The PDK used here is IHP SG13G2 with a modified .lib file: the timing, capacitance and power values were changed, while the .lef, .gds and wire RC files are unchanged. All results below are for the modified .lib, and differ from what the original PDK gives.

===== config.mk =====
export PLATFORM = ihp-sg13g2
export DESIGN_NAME = tblink_rpc_host_req
export DESIGN_NICKNAME = d
export VERILOG_FILES = /design/src/rtl/tblink_rpc_host_req.sv
export SDC_FILE = /design/constraint.sdc
export NUM_CORES = 1
export LEC_CHECK = 0
export BUFFER_PORTS_ARGS = -buffer_cell sg13g2_buf_2
export CAP_MARGIN = 10
export CORE_MARGIN = 22
export CORE_UTILIZATION = 25
export CTS_BUF_LIST = sg13g2_buf_8
export CTS_CLUSTER_SIZE = 8
export DETAILED_ROUTE_END_ITERATION = 6
export LIB_FILES = /design/modified/sg13g2_stdcell_typ_1p20V_25C.lib
export PLACE_DENSITY_LB_ADDON = 0.12
export SYNTH_ARGS = -nofsm -noshare
export SYNTH_HDL_FRONTEND = slang
export SYNTH_SLANG_ARGS = --single-unit
export TNS_END_PERCENT = 1

===== constraint.sdc =====
create_clock -name uclock -period 5.8 [get_ports uclock]
set_input_delay 0.87 -clock uclock [delete_from_list [all_inputs] [get_ports uclock]]
set_output_delay 0.87 -clock uclock [all_outputs]
set_load 0.005 [all_outputs]

===== src/rtl/tblink_rpc_host_req.sv =====
// rtl/tblink_rpc_host_req.sv - host-side tblink RPC request serializer and response parser
//
// Issues one request frame (SZ, CMD, ID, params n-1..0) on the tx byte stream,
// then consumes the matching response frame (DST, SZ, CMD, ID, data) from the
// rx byte stream and reports it on the rsp_* outputs.
//
// Ports:
//   uclock, reset          clock, asynchronous active-high reset
//   tx_dat/valid/ready     outbound request bytes (tx_dat registered)
//   rx_dat/valid/ready     inbound response bytes
//   req_cmd/sz/params      request contents, sampled when a request is taken
//   req_put_i / req_get_i  toggle handshake: put != get means a request is pending
//   rsp_dat/sz/id/err      last completed response (data newest byte at [7:0])
//   busy                   a request or its response is in flight
module tblink_rpc_host_req #(
    parameter int REQ_PARAMS_SZ = 4,
    parameter int RSP_SZ        = 4
) (
    input  logic                       uclock,
    input  logic                       reset,
    output logic [7:0]                 tx_dat,
    output logic                       tx_valid,
    input  logic                       tx_ready,
    input  logic [7:0]                 rx_dat,
    input  logic                       rx_valid,
    output logic                       rx_ready,
    input  logic [7:0]                 req_cmd,
    input  logic [7:0]                 req_sz,
    input  logic [8*REQ_PARAMS_SZ-1:0] req_params,
    input  logic                       req_put_i,
    output logic                       req_get_i,
    output logic [8*RSP_SZ-1:0]        rsp_dat,
    output logic [7:0]                 rsp_sz,
    output logic [7:0]                 rsp_id,
    output logic                       rsp_err,
    output logic                       busy
);

    typedef enum logic [3:0] {
        IDLE, TX_SZ, TX_CMD, TX_ID, TX_PRM,
        RX_DST, RX_SZ, RX_CMD, RX_ID, RX_DAT
    } state_t;

    localparam logic [7:0] MAX_N = 8'(REQ_PARAMS_SZ);

    state_t state, state_nxt;

    logic [7:0]                 cmd_q;
    logic [7:0]                 n_q;
    logic [7:0]                 idx_q;      // param bytes still to send after the current one
    logic [8*REQ_PARAMS_SZ-1:0] prm_q;      // params left-aligned: next byte to send is on top
    logic [7:0]                 id_cnt;
    logic [7:0]                 sent_id;
    logic [7:0]                 d_q;        // response data byte count
    logic [7:0]                 cnt_q;      // response data bytes still expected
    logic [8*RSP_SZ-1:0]        shreg;
    logic                       err_acc;

    logic                       tx_hs;
    logic                       rx_hs;
    logic                       req_pend;
    logic [7:0]                 n_sel;
    logic [7:0]                 sz_d;
    logic [7:0]                 prm_shift;
    logic                       id_bad;
    logic [8*RSP_SZ-1:0]        shreg_nxt;

    assign tx_valid = state inside {TX_SZ, TX_CMD, TX_ID, TX_PRM};
    assign rx_ready = state inside {RX_DST, RX_SZ, RX_CMD, RX_ID, RX_DAT};
    assign busy     = (state != IDLE);

    assign tx_hs     = tx_valid && tx_ready;
    assign rx_hs     = rx_valid && rx_ready;
    assign req_pend  = req_put_i ^ req_get_i;
    assign n_sel     = (req_sz > MAX_N) ? MAX_N : req_sz;
    assign prm_shift = MAX_N - n_sel;
    assign sz_d      = (rx_dat == 8'd0) ? 8'd0 : rx_dat - 8'd1;
    assign id_bad    = (rx_dat != sent_id);

    // Response shift register: oldest byte falls off the top once RSP_SZ is exceeded.
    generate
        if (RSP_SZ == 1) begin : g_shift_one
            assign shreg_nxt = rx_dat;
        end else begin : g_shift_many
            assign shreg_nxt = {shreg[8*RSP_SZ-9:0], rx_dat};
        end
    endgenerate

    always_ff @(posedge uclock or posedge reset) begin
        if (reset) begin
            state <= IDLE;
        end else begin
            state <= state_nxt;
        end
    end

    always_comb begin
        state_nxt = state;
        case (state)
            IDLE:   if (req_pend) state_nxt = TX_SZ;
            TX_SZ:  if (tx_hs) state_nxt = TX_CMD;
            TX_CMD: if (tx_hs) state_nxt = TX_ID;
            TX_ID:  if (tx_hs) state_nxt = (n_q == 8'd0) ? RX_DST : TX_PRM;
            TX_PRM: if (tx_hs && idx_q == 8'd0) state_nxt = RX_DST;
            RX_DST: if (rx_hs) state_nxt = RX_SZ;
            RX_SZ:  if (rx_hs) state_nxt = RX_CMD;
            RX_CMD: if (rx_hs) state_nxt = RX_ID;
            RX_ID:  if (rx_hs) state_nxt = (d_q == 8'd0) ? IDLE : RX_DAT;
            RX_DAT: if (rx_hs && cnt_q == 8'd1) state_nxt = IDLE;
            default: state_nxt = IDLE;
        endcase
    end

    always_ff @(posedge uclock or posedge reset) begin
        if (reset) begin
            tx_dat    <= 8'd0;
            cmd_q     <= 8'd0;
            n_q       <= 8'd0;
            idx_q     <= 8'd0;
            prm_q     <= '0;
            id_cnt    <= 8'd0;
            sent_id   <= 8'd0;
            d_q       <= 8'd0;
            cnt_q     <= 8'd0;
            shreg     <= '0;
            err_acc   <= 1'b0;
            req_get_i <= 1'b0;
            rsp_dat   <= '0;
            rsp_sz    <= 8'd0;
            rsp_id    <= 8'd0;
            rsp_err   <= 1'b0;
        end else begin
            case (state)
                IDLE: begin
                    if (req_pend) begin
                        cmd_q  <= req_cmd;
                        n_q    <= n_sel;
                        prm_q  <= req_params << {prm_shift, 3'b000};
                        tx_dat <= n_sel + 8'd1;
                    end
                end
                TX_SZ: if (tx_hs) tx_dat <= cmd_q;
                TX_CMD: if (tx_hs) tx_dat <= id_cnt;
                TX_ID: begin
                    if (tx_hs) begin
                        sent_id <= id_cnt;
                        id_cnt  <= id_cnt + 8'd1;
                        if (n_q != 8'd0) begin
                            idx_q  <= n_q - 8'd1;
                            tx_dat <= prm_q[8*REQ_PARAMS_SZ-1 -: 8];
                            prm_q  <= prm_q << 8;
                        end
                    end
                end
                TX_PRM: begin
                    if (tx_hs && idx_q != 8'd0) begin
                        idx_q  <= idx_q - 8'd1;
                        tx_dat <= prm_q[8*REQ_PARAMS_SZ-1 -: 8];
                        prm_q  <= prm_q << 8;
                    end
                end
                RX_DST: if (rx_hs) shreg <= '0;
                RX_SZ: begin
                    if (rx_hs) begin
                        d_q     <= sz_d;
                        err_acc <= (rx_dat == 8'd0);
                    end
                end
                RX_CMD: if (rx_hs && rx_dat != 8'd0) err_acc <= 1'b1;
                RX_ID: begin
                    if (rx_hs) begin
                        cnt_q <= d_q;
                        if (id_bad) err_acc <= 1'b1;
                        if (d_q == 8'd0) begin
                            rsp_dat   <= shreg;
                            rsp_sz    <= 8'd0;
                            rsp_id    <= sent_id;
                            rsp_err   <= err_acc | id_bad;
                            req_get_i <= ~req_get_i;
                        end
                    end
                end
                RX_DAT: begin
                    if (rx_hs) begin
                        shreg <= shreg_nxt;
                        cnt_q <= cnt_q - 8'd1;
                        if (cnt_q == 8'd1) begin
                            rsp_dat   <= shreg_nxt;
                            rsp_sz    <= d_q;
                            rsp_id    <= sent_id;
                            rsp_err   <= err_acc;
                            req_get_i <= ~req_get_i;
                        end
                    end
                end
                default: ;
            endcase
        end
    end

endmodule


===== ihp-sg13g2_excerpts/config.mk =====
# Excerpt of ihp-sg13g2/config.mk
# The design's config.mk overrides what is set with ?=.
export DONT_USE_CELLS += \
sg13g2_lgcp_1 \
sg13g2_sighold \
sg13g2_slgcp_1 \
sg13g2_dfrbp_2
export MIN_ROUTING_LAYER    ?= Metal2
export MAX_ROUTING_LAYER    ?= Metal5

===== ihp-sg13g2_excerpts/tech.lef =====
# Excerpt of ihp-sg13g2/lef/sg13g2_tech.lef
LAYER Metal2
  TYPE ROUTING ;
  DIRECTION VERTICAL ;
  PITCH 0.48 ;
  WIDTH 0.20 ;
END Metal2
LAYER Metal3
  TYPE ROUTING ;
  DIRECTION HORIZONTAL ;
  PITCH 0.42 ;
  WIDTH 0.20 ;
END Metal3
LAYER Metal4
  TYPE ROUTING ;
  DIRECTION VERTICAL ;
  PITCH 0.48 ;
  WIDTH 0.20 ;
END Metal4
LAYER Metal5
  TYPE ROUTING ;
  DIRECTION HORIZONTAL ;
  PITCH 0.42 ;
  WIDTH 0.20 ;
END Metal5
# Excerpt of ihp-sg13g2/lef/sg13g2_stdcell.lef
SITE CoreSite
  CLASS CORE ;
  SIZE 0.48 BY 3.78 ;
END CoreSite

===== ihp-sg13g2_excerpts/setRC.tcl =====
# Excerpt of ihp-sg13g2/setRC.tcl
# kohm/um and pF/um, for estimates until the routed wires are extracted.
set_layer_rc -layer Metal2 -resistance 2.53519E-03 -capacitance 1.69121E-04
set_layer_rc -layer Metal3 -resistance 1.54329E-03 -capacitance 1.82832E-04
set_layer_rc -layer Metal4 -resistance 6.31424E-04 -capacitance 1.66454E-04
set_layer_rc -layer Metal5 -resistance 6.84051E-04 -capacitance 8.57431E-05
set_wire_rc -signal -resistance 2.07259E-03 -capacitance 1.73072E-04
set_wire_rc -clock -resistance 2.48603E-03 -capacitance 1.44812E-04

===== ihp-sg13g2_excerpts/modified/cells.lib =====
/* Modified .lib (not the original IHP SG13G2 values) */
/* Excerpt of the modified library that the flow read. Cells: for some kinds of gate, the type with
   the most instances after synthesis of the first run. Some cells of the worst setup path after
   synthesis of the first run are included. Delay tables are given for some arcs of that path, cut
   to the rows and columns near its slews and loads. Of an arc's conditions, only those that set its
   delay on the path are kept. Further tables are examples, with their first few index points only.
   Other cells, attributes and tables are omitted. */
/* /design/modified/sg13g2_stdcell_typ_1p20V_25C.lib (modified) */
library (sg13g2_stdcell_typ_1p20V_25C) {
  delay_model : table_lookup;
  capacitive_load_unit (1,pf);
  leakage_power_unit : "1pW";
  time_unit : "1ns";
  voltage_unit : "1V";
  input_threshold_pct_fall : 50;
  input_threshold_pct_rise : 50;
  nom_voltage : 1.2;
  output_threshold_pct_fall : 50;
  output_threshold_pct_rise : 50;
  slew_lower_threshold_pct_fall : 20;
  slew_lower_threshold_pct_rise : 20;
  slew_upper_threshold_pct_fall : 80;
  slew_upper_threshold_pct_rise : 80;
  power_lut_template (POWER_7x7ds1) {
    variable_1 : input_transition_time;
    variable_2 : total_output_net_capacitance;
  }
  lu_table_template (TIMING_DELAY_7x7ds1) {
    variable_1 : input_net_transition;
    variable_2 : total_output_net_capacitance;
  }
  power_lut_template (passive_POWER_7x1ds1) {
    variable_1 : input_transition_time;
  }
  cell (sg13g2_a21oi_1) {
    area : 9.072;
    cell_leakage_power : 65.2519;
    pin (Y) {
      direction : "output";
      function : "!((A1*A2)+B1)";
      timing () {
        related_pin : "B1";
        timing_sense : negative_unate;
        timing_type : combinational;
        when : "(A1 * !A2)";
        cell_fall (TIMING_DELAY_7x7ds1) {
          index_1 ("0.174, 0.3294");
          index_2 ("0.001, 0.0234");
          values ( \
            "0.0812379, 0.226328", \
            "0.103023, 0.301864" \
          );
        }
      }
    }
    pin (A1) {
      direction : "input";
      capacitance : 0.00244128;
      rise_capacitance : 0.0024186;
      fall_capacitance : 0.00246396;
    }
    pin (A2) {
      direction : "input";
      capacitance : 0.00247009;
      rise_capacitance : 0.00250761;
      fall_capacitance : 0.00243256;
    }
    pin (B1) {
      direction : "input";
      capacitance : 0.00233141;
      rise_capacitance : 0.00238853;
      fall_capacitance : 0.00227431;
    }
  }
  cell (sg13g2_and2_1) {
    area : 9.072;
    cell_leakage_power : 86.6943;
    pin (X) {
      direction : "output";
      function : "(A*B)";
      timing () {
        related_pin : "A";
        timing_sense : positive_unate;
        timing_type : combinational;
        cell_rise (TIMING_DELAY_7x7ds1) {
          index_1 ("0.0186, 0.0966");
          index_2 ("0.001, 0.0234");
          values ( \
            "0.101435, 0.206675", \
            "0.150685, 0.257415" \
          );
        }
      }
    }
    pin (A) {
      direction : "input";
      capacitance : 0.00266969;
      rise_capacitance : 0.00267159;
      fall_capacitance : 0.00266778;
    }
    pin (B) {
      direction : "input";
      capacitance : 0.00266293;
      rise_capacitance : 0.00271897;
      fall_capacitance : 0.00260688;
    }
  }
  cell (sg13g2_buf_2) {
    area : 9.072;
    cell_leakage_power : 118.004;
    pin (X) {
      direction : "output";
      function : "A";
    }
    pin (A) {
      direction : "input";
      capacitance : 0.00243591;
      rise_capacitance : 0.00247659;
      fall_capacitance : 0.00239523;
    }
  }
  cell (sg13g2_buf_4) {
    area : 14.5152;
    pin (X) {
      direction : "output";
      function : "A";
      timing () {
        related_pin : "A";
        timing_sense : positive_unate;
        timing_type : combinational;
        cell_fall (TIMING_DELAY_7x7ds1) {
          index_1 ("0.0186, 0.0966, 0.174");
          index_2 ("0.001, 0.0936");
          values ( \
            "0.108029, 0.219098", \
            "0.172732, 0.285545", \
            "0.215428, 0.33185" \
          );
        }
      }
    }
    pin (A) {
      direction : "input";
      capacitance : 0.003443;
      rise_capacitance : 0.00358906;
      fall_capacitance : 0.00329695;
    }
  }
  cell (sg13g2_dfrbpq_1) {
    area : 48.9888;
    cell_leakage_power : 234.837;
    pin (Q) {
      direction : "output";
      function : "IQ";
      timing () {
        related_pin : "CLK";
        timing_sense : non_unate;
        timing_type : rising_edge;
        cell_rise (TIMING_DELAY_7x7ds1) {
          index_1 ("0.0186, 0.0966, 0.174");
          index_2 ("0.001, 0.0234");
          values ( \
            "0.167254, 0.237065", \
            "0.207455, 0.277881", \
            "0.234921, 0.305218" \
          );
        }
      }
    }
    pin (CLK) {
      direction : "input";
      capacitance : 0.00229883;
      rise_capacitance : 0.00246456;
      fall_capacitance : 0.00210549;
      internal_power () {
        rise_power (passive_POWER_7x1ds1) {
          index_1 ("0.0186, 0.0966");
          values ( \
            "0.0160179, 0.0154577" \
          );
        }
      }
    }
    pin (D) {
      direction : "input";
      capacitance : 0.00117828;
      rise_capacitance : 0.00116991;
      fall_capacitance : 0.00118667;
    }
    pin (RESET_B) {
      direction : "input";
      capacitance : 0.00422193;
      rise_capacitance : 0.00423017;
      fall_capacitance : 0.00421506;
    }
    ff (IQ,IQN) {
      clear : "RESET_B'";
      clocked_on : "CLK";
      next_state : "D";
    }
  }
  cell (sg13g2_inv_1) {
    area : 5.4432;
    cell_leakage_power : 37.1719;
    pin (Y) {
      direction : "output";
      function : "!(A)";
      timing () {
        related_pin : "A";
        timing_sense : negative_unate;
        timing_type : combinational;
        cell_rise (TIMING_DELAY_7x7ds1) {
          index_1 ("0.0186, 0.0966, 0.174");
          index_2 ("0.001, 0.0234");
          values ( \
            "0.0322866, 0.133288", \
            "0.0625384, 0.199985", \
            "0.0776511, 0.252817" \
          );
        }
      }
    }
    pin (A) {
      direction : "input";
      capacitance : 0.0028101;
      rise_capacitance : 0.00286082;
      fall_capacitance : 0.0027594;
    }
  }
  cell (sg13g2_mux2_1) {
    area : 18.144;
    cell_leakage_power : 91.1454;
    pin (X) {
      direction : "output";
      function : "(!S*A0)+(S*A1)";
      timing () {
        related_pin : "A0";
        timing_sense : positive_unate;
        timing_type : combinational;
        cell_fall (TIMING_DELAY_7x7ds1) {
          index_1 ("0.0186, 0.0966");
          index_2 ("0.001, 0.0234, 0.039");
          values ( \
            "0.133144, 0.235114, 0.286457", \
            "0.176433, 0.279896, 0.331496" \
          );
        }
      }
      internal_power () {
        related_pin : "S";
        rise_power (POWER_7x7ds1) {
          index_1 ("0.0186, 0.0966");
          index_2 ("0.001, 0.0234");
          values ( \
            "0.00962138, 0.0100248", \
            "0.00952456, 0.00990753" \
          );
        }
      }
    }
    pin (A0) {
      direction : "input";
      capacitance : 0.00236347;
      rise_capacitance : 0.00239956;
      fall_capacitance : 0.00232737;
    }
    pin (A1) {
      direction : "input";
      capacitance : 0.00245192;
      rise_capacitance : 0.00248787;
      fall_capacitance : 0.00241597;
    }
    pin (S) {
      direction : "input";
      capacitance : 0.00429276;
      rise_capacitance : 0.0043321;
      fall_capacitance : 0.00425343;
    }
  }
  cell (sg13g2_nand2_1) {
    area : 7.2576;
    cell_leakage_power : 30.0609;
    pin (Y) {
      direction : "output";
      function : "!(A*B)";
      timing () {
        related_pin : "A";
        timing_sense : negative_unate;
        timing_type : combinational;
        cell_rise (TIMING_DELAY_7x7ds1) {
          index_1 ("0.0186, 0.0966, 0.174");
          index_2 ("0.001, 0.0234, 0.039");
          values ( \
            "0.0349857, 0.133765, 0.200348", \
            "0.0673066, 0.19945, 0.268408", \
            "0.0834361, 0.251494, 0.328688" \
          );
        }
      }
    }
    pin (A) {
      direction : "input";
      capacitance : 0.00349198;
      rise_capacitance : 0.00354244;
      fall_capacitance : 0.00344151;
    }
    pin (B) {
      direction : "input";
      capacitance : 0.00360353;
      rise_capacitance : 0.0037462;
      fall_capacitance : 0.00346084;
    }
  }
  cell (sg13g2_nor2_1) {
    area : 7.2576;
    cell_leakage_power : 34.8279;
    pin (Y) {
      direction : "output";
      function : "!(A+B)";
    }
    pin (A) {
      direction : "input";
      capacitance : 0.00325353;
      rise_capacitance : 0.00322303;
      fall_capacitance : 0.00328402;
    }
    pin (B) {
      direction : "input";
      capacitance : 0.00312339;
      rise_capacitance : 0.00320226;
      fall_capacitance : 0.00304451;
    }
  }
  cell (sg13g2_nor3_2) {
    area : 16.3296;
    pin (Y) {
      direction : "output";
      function : "!(A+B+C)";
      timing () {
        related_pin : "C";
        timing_sense : negative_unate;
        timing_type : combinational;
        cell_rise (TIMING_DELAY_7x7ds1) {
          index_1 ("0.0186, 0.0966");
          index_2 ("0.001, 0.0468, 0.078");
          values ( \
            "0.0541685, 0.296625, 0.457188", \
            "0.0813471, 0.330922, 0.492323" \
          );
        }
      }
    }
    pin (A) {
      direction : "input";
      capacitance : 0.00616287;
      rise_capacitance : 0.00609248;
      fall_capacitance : 0.00623325;
    }
    pin (B) {
      direction : "input";
      capacitance : 0.00615443;
      rise_capacitance : 0.00615266;
      fall_capacitance : 0.00615618;
    }
    pin (C) {
      direction : "input";
      capacitance : 0.00596188;
      rise_capacitance : 0.00614517;
      fall_capacitance : 0.00577858;
    }
  }
  cell (sg13g2_o21ai_1) {
    area : 9.072;
    cell_leakage_power : 87.3816;
    pin (Y) {
      direction : "output";
      function : "!((A1+A2)*B1)";
      timing () {
        related_pin : "A1";
        timing_sense : negative_unate;
        timing_type : combinational;
        cell_rise (TIMING_DELAY_7x7ds1) {
          index_1 ("0.0186, 0.0966");
          index_2 ("0.001, 0.0234, 0.039");
          values ( \
            "0.111625, 0.373457, 0.552743", \
            "0.159232, 0.427573, 0.607332" \
          );
        }
      }
      internal_power () {
        related_pin : "B1";
        rise_power (POWER_7x7ds1) {
          index_1 ("0.0186, 0.0966");
          index_2 ("0.001, 0.0234");
          values ( \
            "0.00193328, 0.00251954", \
            "0.0017582, 0.0022501" \
          );
        }
      }
    }
    pin (A1) {
      direction : "input";
      capacitance : 0.00370871;
      rise_capacitance : 0.0038106;
      fall_capacitance : 0.00360681;
    }
    pin (A2) {
      direction : "input";
      capacitance : 0.00367466;
      rise_capacitance : 0.00388029;
      fall_capacitance : 0.00346903;
    }
    pin (B1) {
      direction : "input";
      capacitance : 0.00353059;
      rise_capacitance : 0.00362958;
      fall_capacitance : 0.0034316;
    }
  }
  cell (sg13g2_or2_1) {
    area : 9.072;
    cell_leakage_power : 42.5112;
    pin (X) {
      direction : "output";
      function : "(A+B)";
    }
    pin (A) {
      direction : "input";
      capacitance : 0.00234531;
      rise_capacitance : 0.00233634;
      fall_capacitance : 0.00235428;
    }
    pin (B) {
      direction : "input";
      capacitance : 0.00218226;
      rise_capacitance : 0.00223151;
      fall_capacitance : 0.00213301;
    }
  }
  cell (sg13g2_or4_1) {
    area : 14.5152;
    pin (X) {
      direction : "output";
      function : "(A+B+C+D)";
      timing () {
        related_pin : "D";
        timing_sense : positive_unate;
        timing_type : combinational;
        cell_fall (TIMING_DELAY_7x7ds1) {
          index_1 ("0.0186, 0.0966, 0.174");
          index_2 ("0.001, 0.0234");
          values ( \
            "0.285656, 0.461701", \
            "0.338149, 0.514914", \
            "0.386812, 0.564387" \
          );
        }
      }
    }
    pin (A) {
      direction : "input";
      capacitance : 0.00245846;
      rise_capacitance : 0.00247097;
      fall_capacitance : 0.00244595;
    }
    pin (B) {
      direction : "input";
      capacitance : 0.00237229;
      rise_capacitance : 0.00240564;
      fall_capacitance : 0.00233896;
    }
    pin (C) {
      direction : "input";
      capacitance : 0.00234117;
      rise_capacitance : 0.0023896;
      fall_capacitance : 0.00229275;
    }
    pin (D) {
      direction : "input";
      capacitance : 0.00226318;
      rise_capacitance : 0.00236224;
      fall_capacitance : 0.00216411;
    }
  }
  cell (sg13g2_xor2_1) {
    area : 14.5152;
    cell_leakage_power : 133.068;
    pin (X) {
      direction : "output";
      function : "(A^B)";
      timing () {
        related_pin : "A";
        timing_sense : non_unate;
        timing_type : combinational;
        cell_rise (TIMING_DELAY_7x7ds1) {
          index_1 ("0.0186, 0.0966");
          index_2 ("0.001, 0.0234");
          values ( \
            "0.102184, 0.331761", \
            "0.151971, 0.389355" \
          );
        }
      }
    }
    pin (A) {
      direction : "input";
      capacitance : 0.00511329;
      rise_capacitance : 0.00517415;
      fall_capacitance : 0.00505242;
    }
    pin (B) {
      direction : "input";
      capacitance : 0.00457069;
      rise_capacitance : 0.00464293;
      fall_capacitance : 0.00449846;
    }
  }
}

The following results are with the modified .lib, not the original.
After elaboration in Yosys (flattened, before gate mapping)

Index checks and enable logic that the tools add are counted.

Memories kept: 0
RAM bits: 0
Flip-flop bits (word level): 183
Memory bits (read-only): 0
Latch bits: 0
Input port bits: 61
Output and inout port bits: 61

Mux-type cells: 67
Shift-type cells: 1
$add $sub $neg: 7
Magnitude comparators: 1
Reductions and logical operators: 34
Eq/ne operators: 28
Multiply operators: 0
Div/mod/pow operators: 0
Bitwise logic cells: 3

Operator list:

| operator            | number |
|---|---|
| $mux 32             | 10 |
| $mux 8              | 21 |
| $pmux 32 s2         | 2 |
| $pmux 32 s3         | 1 |
| $pmux 8 s2          | 4 |
| $mux 4              | 11 |
| $pmux 4 s10         | 1 |
| $pmux 8 s5          | 1 |
| $logic_not 8->1     | 4 |
| $shl 32x11->32      | 1 |
| $sub 8x1->8 const B | 4 |
| $reduce_bool 8->1   | 3 |
| $ne 2x2->1 const B  | 10 |
| $add 8x1->8 const B | 2 |
| $eq 4x3->1 const B  | 4 |
| $reduce_and 5->1    | 3 |
| $ne 2x1->1 const B  | 7 |
| $mux 1              | 13 |
| $reduce_and 10->1   | 1 |
| $reduce_bool 5->1   | 2 |
| $eq 4x2->1 const B  | 2 |
| $eq 4x4->1 const B  | 2 |
| $eq 8x1->1 const B  | 1 |
| $gt 8x3->1 const B  | 1 |
| other kinds (17)    | 30 |

Depth between registers and ports, before layout

Gate-level depths: netlist of the first run.

Word-level depth: 6
Gate-level depth with buffers: 9
Depth with buffers taken out: 5

Worst setup path after synthesis of the first run

Ideal clock, no wire load.

Path kind: input-to-reg
Start: input port rx_dat[1]
End: register d_q[2]
Setup slack: 3.219 ns
Required time: 5.665 ns
Buffers on the path: 3
Stages on the path: 8
Data arrival time: 2.446 ns
Cell sequence: buf_4 > or3_1 > buf_2 > or4_1 > buf_2 > nor3_2 > a21oi_1 > mux2_1

Word-level cells in the longest chain between the ends: 2
Elaborated cells on any way between the ends: 3
Classes of those cells: 1 x add/sub; 1 x mux; 1 x reduce/logical

Ends and longest elaborated chain:

| element                                        | line | text |
|---|---|---|
| start: declaration                             | 24   | `input logic [7:0] rx_dat,` |
| $sub 8x1->8 or $logic_not 8->1 (tied branches) | 77   | `assign sz_d = (rx_dat == 8'd0) ? 8'd0 : rx_dat - 8'd1;` |
| $mux 8 *                                       | 77   |  |
| end signal: assignment                         | 165  | `d_q <= sz_d;` |
| end: declaration                               | 54   | `logic [7:0] d_q;` |

Every way passes the cells marked *; elsewhere a longest branch is shown, timed or not.
A chain may end at the register's enable or synchronous reset.

Worst setup path after layout of the first run

Start: register state[0]
End: register shreg[25]

Word-level cells in the longest chain between the ends: 5
Elaborated cells on any way between the ends: 12
Classes of those cells: 7 x eq/ne; 1 x mux; 4 x reduce/logical

Ends and longest elaborated chain:

| element                            | line    | text |
|---|---|---|
| start: declaration                 | 46      | `state_t state, state_nxt;` |
| start signal: assignment           | 93      | `state <= state_nxt;` |
| $eq 4x3->1 (tied with other cells) | 69, 133 |  |
| $reduce_bool 5->1                  | 69      | `assign rx_ready = state inside {RX_DST, RX_SZ, RX_CMD, RX_ID, RX_DAT};` |
| $logic_and 1x1->1                  | 73      | `assign rx_hs = rx_valid && rx_ready;` |
| $ne 2x2->1 (no line)               | -       |  |
| $reduce_and 3->1 (no line)         | -       |  |
| end signal: assignment             | 185     | `shreg <= shreg_nxt;` |
| end: declaration                   | 56      | `logic [8*RSP_SZ-1:0] shreg;` |

Parallel ways exist; a longest one is shown, timed or not.

Cells and area after synthesis of the first run, for the excerpt's cell types

Instances and area:

| cell                          | number | area of all instances (um^2) |
|---|---|---|
| dfrbpq_1                      | 178    | 8720.0 |
| o21ai_1                       | 132    | 1197.5 |
| mux2_1                        | 127    | 2304.3 |
| nand2_1                       | 107    | 776.6 |
| inv_1                         | 69     | 375.6 |
| nor2_1                        | 41     | 297.6 |
| buf_2                         | 32     | 290.3 |
| a21oi_1                       | 27     | 244.9 |
| and2_1                        | 23     | 208.7 |
| xor2_1                        | 12     | 174.2 |
| buf_4                         | 9      | 130.6 |
| or2_1                         | 7      | 63.5 |
| or4_1                         | 5      | 72.6 |
| nor3_2                        | 1      | 16.3 |
| types not in the excerpt (20) | 176    | 2082.2 |
| total                         | 946    | 16954.8 |

Worst setup path after synthesis of the first run, arc by arc

Ideal clock, no wire load.

Path kind: input-to-reg
Input arrival: 0.8700 ns

Arcs:

| cell    | timing arc | transitions  | slew at the input (ns) | load (pF) | arc delay (ns) |
|---|---|---|---|---|---|
| buf_4   | A -> X     | fall -> fall | 0.0000                 | 0.0190    | 0.1141 |
| or3_1   | B -> X     | fall -> fall | 0.0500                 | 0.0024    | 0.2925 |
| buf_2   | A -> X     | fall -> fall | 0.0664                 | 0.0156    | 0.1785 |
| or4_1   | D -> X     | fall -> fall | 0.0661                 | 0.0024    | 0.3286 |
| buf_2   | A -> X     | fall -> fall | 0.0832                 | 0.0163    | 0.1938 |
| nor3_2  | C -> Y     | fall -> rise | 0.0686                 | 0.0240    | 0.1959 |
| a21oi_1 | B1 -> Y    | rise -> fall | 0.2240                 | 0.0023    | 0.0979 |
| mux2_1  | A0 -> X    | fall -> fall | 0.0921                 | 0.0012    | 0.1748 |

Data arrival time: 2.4461 ns
Required time: 5.6650 ns
Setup slack: 3.2189 ns

The following results are with the modified .lib, not the original.
==> results of run 1 <==
[worst paths after layout]
kind                                       from  cells past startpoint                     end
max reg2reg                state[0]$_DFFE_PP0P_                      9   shreg[25]$_DFFE_PP0P_
min                        idx_q[7]$_DFFE_PP0P_                      2    idx_q[7]$_DFFE_PP0P_
max in group asynchronous                 reset                      6  rsp_dat[1]$_DFFE_PP0P_
min in group asynchronous                 reset                      2   tx_dat[6]$_DFFE_PP0P_
min reg2reg                idx_q[7]$_DFFE_PP0P_                      2    idx_q[7]$_DFFE_PP0P_
max                        state[0]$_DFFE_PP0P_                      9   shreg[25]$_DFFE_PP0P_
[critical path, cell delays in order, from the launching register on]
cell and delay (ns):
dfrbpq_1 0.26, buf_1 0.33, or2_1 0.45, a22oi_1 0.34, nand3b_1 0.67, buf_1 0.43, buf_1 0.32, buf_1 0.34
nand2_1 0.14, o21ai_1 0.10
[registers in the layout, indices dropped and copies added, names as in the netlist]
| signal | count |
|---|---|
| cmd_q | 8 |
| cnt_q | 8 |
| d_q | 8 |
| err_acc | 1 |
| id_cnt | 8 |
| idx_q | 8 |
| n_q | 3 |
| prm_q | 32 |
| req_get_i | 1 |
| rsp_dat | 32 |
| rsp_err | 1 |
| rsp_id | 8 |
| rsp_sz | 8 |
| sent_id | 8 |
| shreg | 32 |
| state | 4 |
| tx_dat | 8 |
[where the power goes]
part / switching (mW) / internal (mW)
Sequential: 0.166 / 3.11
Combinational: 0.524 / 0.673
Clock: 0.346 / 1.04
[cells in the final DEF (no fill, tap or decap), types with 14 or more instances in the layout]
master,netlist,layout
a21o_1,21,21
a21oi_1,27,27
a221oi_1,14,14
a22oi_1,19,19
and2_1,23,23
buf_1,24,100
buf_2,32,125
buf_8,9,49
dfrbpq_1,178,178
inv_1,69,83
mux2_1,127,127
nand2_1,107,107
nand3_1,19,19
nor2_1,41,41
o21ai_1,132,132
[layout make-up]
class / count / area, um2
fill: 4553 / 47700
sequential: 178 / 8720
multi-input combinational: 623 / 7000
timing repair buffer: 225 / 1860
clock buffer: 49 / 1160
inverter: 70 / 383
clock inverter: 14 / 76.2
[stage by stage]
stage | setup slack [ns] | hold slack (ns) | utilization [%] | area [um2]
3_5_place_dp | 1.94 | 0.316 | 26.9 | 18000
6_report | 2.26 | 0.329 | 28.7 | 19200
3_3_place_gp | 1.99 | 0.310 | 26.9 | 18000
4_1_cts | 2.17 | 0.330 | 28.7 | 19200
2_1_floorplan | 0.732 | 0.287 | - | 17000
5_1_grt | 1.87 | 0.354 | 28.7 | 19200
[kinds of logic (layout without fill, tap and decap cells)]
logic type                Yosys count  after routing  share of synthesized area, %
muxes                             127            127                          13.6
AOI/OAI and AO/OA                 213            213                          12.5
DFF                               178            178                          51.4
buffers and inverters             145            358                          7.29
and+or+nand+nor                   260            260                          13.2
xor gates and xnor gates           23             23                          1.97
[metal layers]
metal | GRT usage, % | wire (um) | part of all wire [%]
Metal5 | 0 | 0 | 0
Metal4 | 0 | 110 | 0.29
Metal3 | 9.49 | 18500 | 49
Metal2 | 11.8 | 18900 | 50
==> flow_summary_export.csv, run 1 <==
group,metric,value,unit
power_and_ir_drop,irDropWorstVdd,0.00487,V
floorplanning,dieArea,92700,um2
global_route,antenna_found_initial,0,
place,hpwlAfterDp,29700,um
clock_tree,htree_levels,5,
power_and_ir_drop,leakagePower,1310,nW
synthesis,ys_seq_elements,178,
synthesis,synth_cells,946,
sta,relSlewSlack,51.5,%
place,port_buffers,121,
sta,worstMarginPinSlew,1.22,ns
detailed_routing,drtIter0Drc,202,
sta,final.period_utilization,61.0,%
clock_tree,cts_buffer_depth,3,
detailed_routing,wl_per_cell,32.3,um
clock_tree,hold_buffers,0,
clock_tree,cts_made_buffers,49,
floorplanning,num_rows,68,
sta,drv_fanout,1,
sta,rsz0062_at_grt,"false",
sta,setup_tns,0,ns
worst_setup_path,start_kind,"register",
layout,area_growth,13.2,%
clock_tree,cts_tree,"done",
floorplanning,initial_utilization,25.4,%
place,place.gp.congestion,0.534,
synthesis,synth.net_count,1007,
floorplanning,core,66900,um2
worst_setup_path,path_max_fanout,8,
status,run_status,"finished, violations left",
power_and_ir_drop,power_density,305,nW/um2
sta,drv_slew,0,
floorplanning,io_pins,122,
layout,fin_nets,1208,
clock_tree,post_cts.repair.setup_buffers,0,
global_route,overflow,0,
power_and_ir_drop,power,5.85,mW
sta,min_period,3.54,ns
detailed_routing,vias,7064,
synthesis,synth.top_cells.by_area,"dfrbpq_1 (51%), mux2_1 (14%), o21ai_1 (7.1%)",
sta,fmax,283,MHz
sta,final-setup-viol-count,0,
detailed_routing,dr.pass1.iters,4,
worst_setup_path,endpoint_kind,"register",
worst_setup_path,r2r_setup_slack,2.26,ns
synthesis,synthTopCellsByCount,"dfrbpq_1 (178), o21ai_1 (132), mux2_1 (127)",
layout,diodes,0,
sta,hold_violations,0,
detailed_routing,drc_errors,0,
detailed_routing,ant_nets,0,
clock_tree,root_buffer,"buf_8",
synthesis,synth_top_cell_by_area,"dfrbpq_1",
clock_tree,cts.sinks,178,
global_route,grt_pass1_wl,56000,um
synthesis,synth_top_cell_area_share,51.4,%
worst_hold_path,hold_class,"register to register",
floorplanning,fp.dieH,304,um
worst_setup_path,worstPathArrival,3.96,ns
sta,finClkSkew,0.00919,ns
synthesis,synth_ff_type,"dfrbpq_1",
synthesis,synth_warnings,1,
clock_tree,clk_pin_slew_worst_paths,0.05,ns
synthesis,ys_seq_area_share,51.4,%
detailed_routing,via_per_inst,6.09,
synthesis,ys_types,34,
detailed_routing,routed_wl,37500,um
worst_setup_path,timing_worst_setup_path_type,"register to register",
floorplanning,die_w,304,um
clock_tree,clock_latency,0.58,ns
flow_run,max_cap_violations,0,
global_route,grt_max_degree,17,
synthesis,synthMostInstantiatedCell,"dfrbpq_1",
worst_setup_path,cp_data_required_time,6.22,ns
global_route,grt_use_total,5.28,%
layout,fin_cells,1159,
global_route,grt_pass1_vias,7806,
floorplanning,tap_cells,0,
layout,post_route_cells_drive_above_1_share,15.9,%
synthesis,synth.avg_cell_area,17.9,um2
status,violations,"max-fanout violations",
synthesis,synthesis.area,17000,um2
place,placed_cells,1096,
clock_tree,cts.repair.resized,0,
No activity file was read; power rests on OpenSTA's default activity.
==> run 2: changes to the inputs <==
==> constraint.sdc (replaced) <==
create_clock -name uclock -period 3.12 [get_ports uclock]
set_input_delay 0.468 -clock uclock [delete_from_list [all_inputs] [get_ports uclock]]
set_output_delay 0.468 -clock uclock [all_outputs]
set_load 0.005 [all_outputs]
The following results are with the modified .lib, not the original.
==> run 2 against run 1 <==
The flow still finishes with violations (max-fanout violations). Critical path type unchanged. Die area unchanged. Largest power group unchanged. Routed wire length is 1.1% higher. Cell count increased by 1.6%.
==> flow_summary_export.csv, run 2 (synthesis results as in run 1) <==
group,metric,value,unit
floorplanning,num_rows,68,
sta,drv_slew,0,
floorplanning,core,66900,um2
detailed_routing,via_per_inst,6.09,
clock_tree,clk_pin_slew_worst_paths,0.05,ns
worst_setup_path,worstPathArrival,3.14,ns
global_route,grt_max_degree,17,
power_and_ir_drop,irDropWorstVdd,0.00861,V
worst_setup_path,r2r_setup_slack,0.44,ns
worst_hold_path,whs_endpoint,"cmd_q[7]$_DFFE_PP0P_",
sta,worstMarginPinSlew,0.700,ns
detailed_routing,drc_errors,0,
worst_setup_path,rr_worst_depth,8,
power_and_ir_drop,leakagePower,1310,nW
worst_setup_path,cp_top_family,"buffers and inverters",
worst_setup_path,r2r_end,"rsp_dat[19]$_DFFE_PP0P_",
floorplanning,io_pins,122,
sta,final.period_utilization,86.0,%
worst_setup_path,endpoint_kind,"register",
layout,final_util,29.1,%
floorplanning,die_w,304,um
clock_tree,cts_buffer_depth,3,
floorplanning,initial_utilization,25.4,%
clock_tree,clock_latency,0.58,ns
layout,final_common_cell,"dfrbpq_1",
place,hpwlAfterDp,29900,um
sta,final-setup-viol-count,0,
global_route,grt_use_total,5.35,%
clock_tree,htree_levels,5,
layout,area_growth,14.8,%
detailed_routing,routed_wl,37900,um
clock_tree,root_buffer,"buf_8",
worst_setup_path,start_kind,"register",
worst_setup_path,cp_data_required_time,3.57,ns
place,port_buffers,121,
worst_setup_path,worstPathCellList,"buf_1, nor4_2, buf_2, buf_1, buf_1, nand2_1, o21ai_1, mux2_1",
detailed_routing,ant_nets,0,
global_route,overflow,0,
worst_setup_path,crit_path_frequent_cell,"buf_1",
sta,setup_tns,0,ns
worst_hold_path,worstHoldPathCells,2,
floorplanning,dieArea,92700,um2
worst_hold_path,hold_start,"req_cmd[7]",
layout,mostFrequentLayoutCells,"dfrbpq_1 (178), buf_2 (138), o21ai_1 (132)",
layout,top_regs,"prm_q (32), rsp_dat (32), shreg (32)",
clock_tree,cts_made_buffers,49,
global_route,grt_pass1_wl,56600,um
sta,finClkSkew,0.00973,ns
status,run_status,"finished, violations left",
worst_setup_path,crit_buf_inv,4,
status,violations,"max-fanout violations",
detailed_routing,wl_per_cell,32.2,um
detailed_routing,dr.pass1.iters,4,
worst_setup_path,slowest_delay,0.39,ns
floorplanning,tap_cells,0,
sta,relSlewSlack,72.1,%
sta,rsz0062_at_grt,"false",
layout,fin_nets,1226,
clock_tree,hold_buffers,0,
detailed_routing,vias,7169,
sta,fmax,373,MHz
layout,diodes,0,
clock_tree,cts_tree,"done",
floorplanning,fp.dieH,304,um
worst_setup_path,critical_path.startpoint,"state[2]$_DFFE_PP0P_",
sta,hold_violations,0,
sta,min_period,2.68,ns
flow_run,max_cap_violations,0,
clock_tree,cts.sinks,178,
worst_setup_path,r2r-start,"state[2]$_DFFE_PP0P_",
clock_tree,cts.repair.resized,0,
power_and_ir_drop,power_density,564,nW/um2
worst_hold_path,hold_class,"input port to register",
layout,post_route_cells_drive_above_1_share,17.4,%
sta,drv_fanout,1,
global_route,grt_pass1_vias,7891,
global_route,antenna_found_initial,0,
place,place.gp.congestion,0.532,
clock_tree,post_cts.repair.setup_buffers,0,
worst_setup_path,crit_slowest_cell,"buf_2",
detailed_routing,drtIter0Drc,292,
worst_setup_path,timing_worst_setup_path_type,"register to register",
worst_setup_path,path_max_fanout,7,
-- run 2: worst max path at each step --
stage	endpoint	slack (ns)	cells after the start
floorplan	cmd_q[0]$_DFFE_PP0P_	0.41	1
global placement	prm_q[13]$_DFFE_PP0P_	0.27	7
detailed placement	prm_q[21]$_DFFE_PP0P_	0.24	7
CTS	prm_q[13]$_DFFE_PP0P_	0.37	6
global route	prm_q[12]$_DFFE_PP0P_	0.13	6
finish	rsp_dat[19]$_DFFE_PP0P_	0.44	8
-- run 2: metrics by stage --
step           hold slack, ns  total power, mW  std cells  setup slack, ns  cell area [um2]
6_report                0.193             11.0       1177            0.436            19500
5_1_grt                 0.150             11.4       1177            0.130            19500
4_1_cts                 0.166             11.1       1177            0.367            19500
3_5_place_dp            0.316             8.50       1114            0.239            18200
3_3_place_gp            0.318             8.51       1114            0.266            18200
2_1_floorplan           0.287             7.90        946            0.411            17000
-- run 2: layout make-up --
| class | instances | area [um2] |
|---|---|---|
| Clock inverter | 14 | 76.2 |
| Clock buffer | 49 | 1160 |
| Fill cell | 4483 | 47400 |
| Sequential cell | 178 | 8720 |
| Inverter | 70 | 385 |
| Timing Repair Buffer | 243 | 2130 |
| Multi-Input combinational cell | 623 | 7000 |
-- run 2: report_power, final --
group          internal [mW]  total (mW)  switching (mW)
clock                   1.93        2.58           0.648
sequential              5.77        6.08           0.310
combinational           1.33        2.31           0.981
-- run 2: per-layer routing --
metal   wire length [um]  up-vias  share of wire [%]  global-route usage, %
Metal5                 0        -                  0                      0
Metal4               135        0               0.36                      0
Metal3             18800       45                 50                   9.61
Metal2             19000     3290                 50                   12.0
Metal1                 -     3834                  -                      -
-- run 2: worst reg2reg max path, stage by stage (launching register included) --
cell      delay (ns)
dfrbpq_1        0.28
buf_1           0.25
nor4_2          0.34
buf_2           0.39
buf_1           0.37
buf_1           0.37
nand2_1         0.22
o21ai_1         0.16
mux2_1          0.19
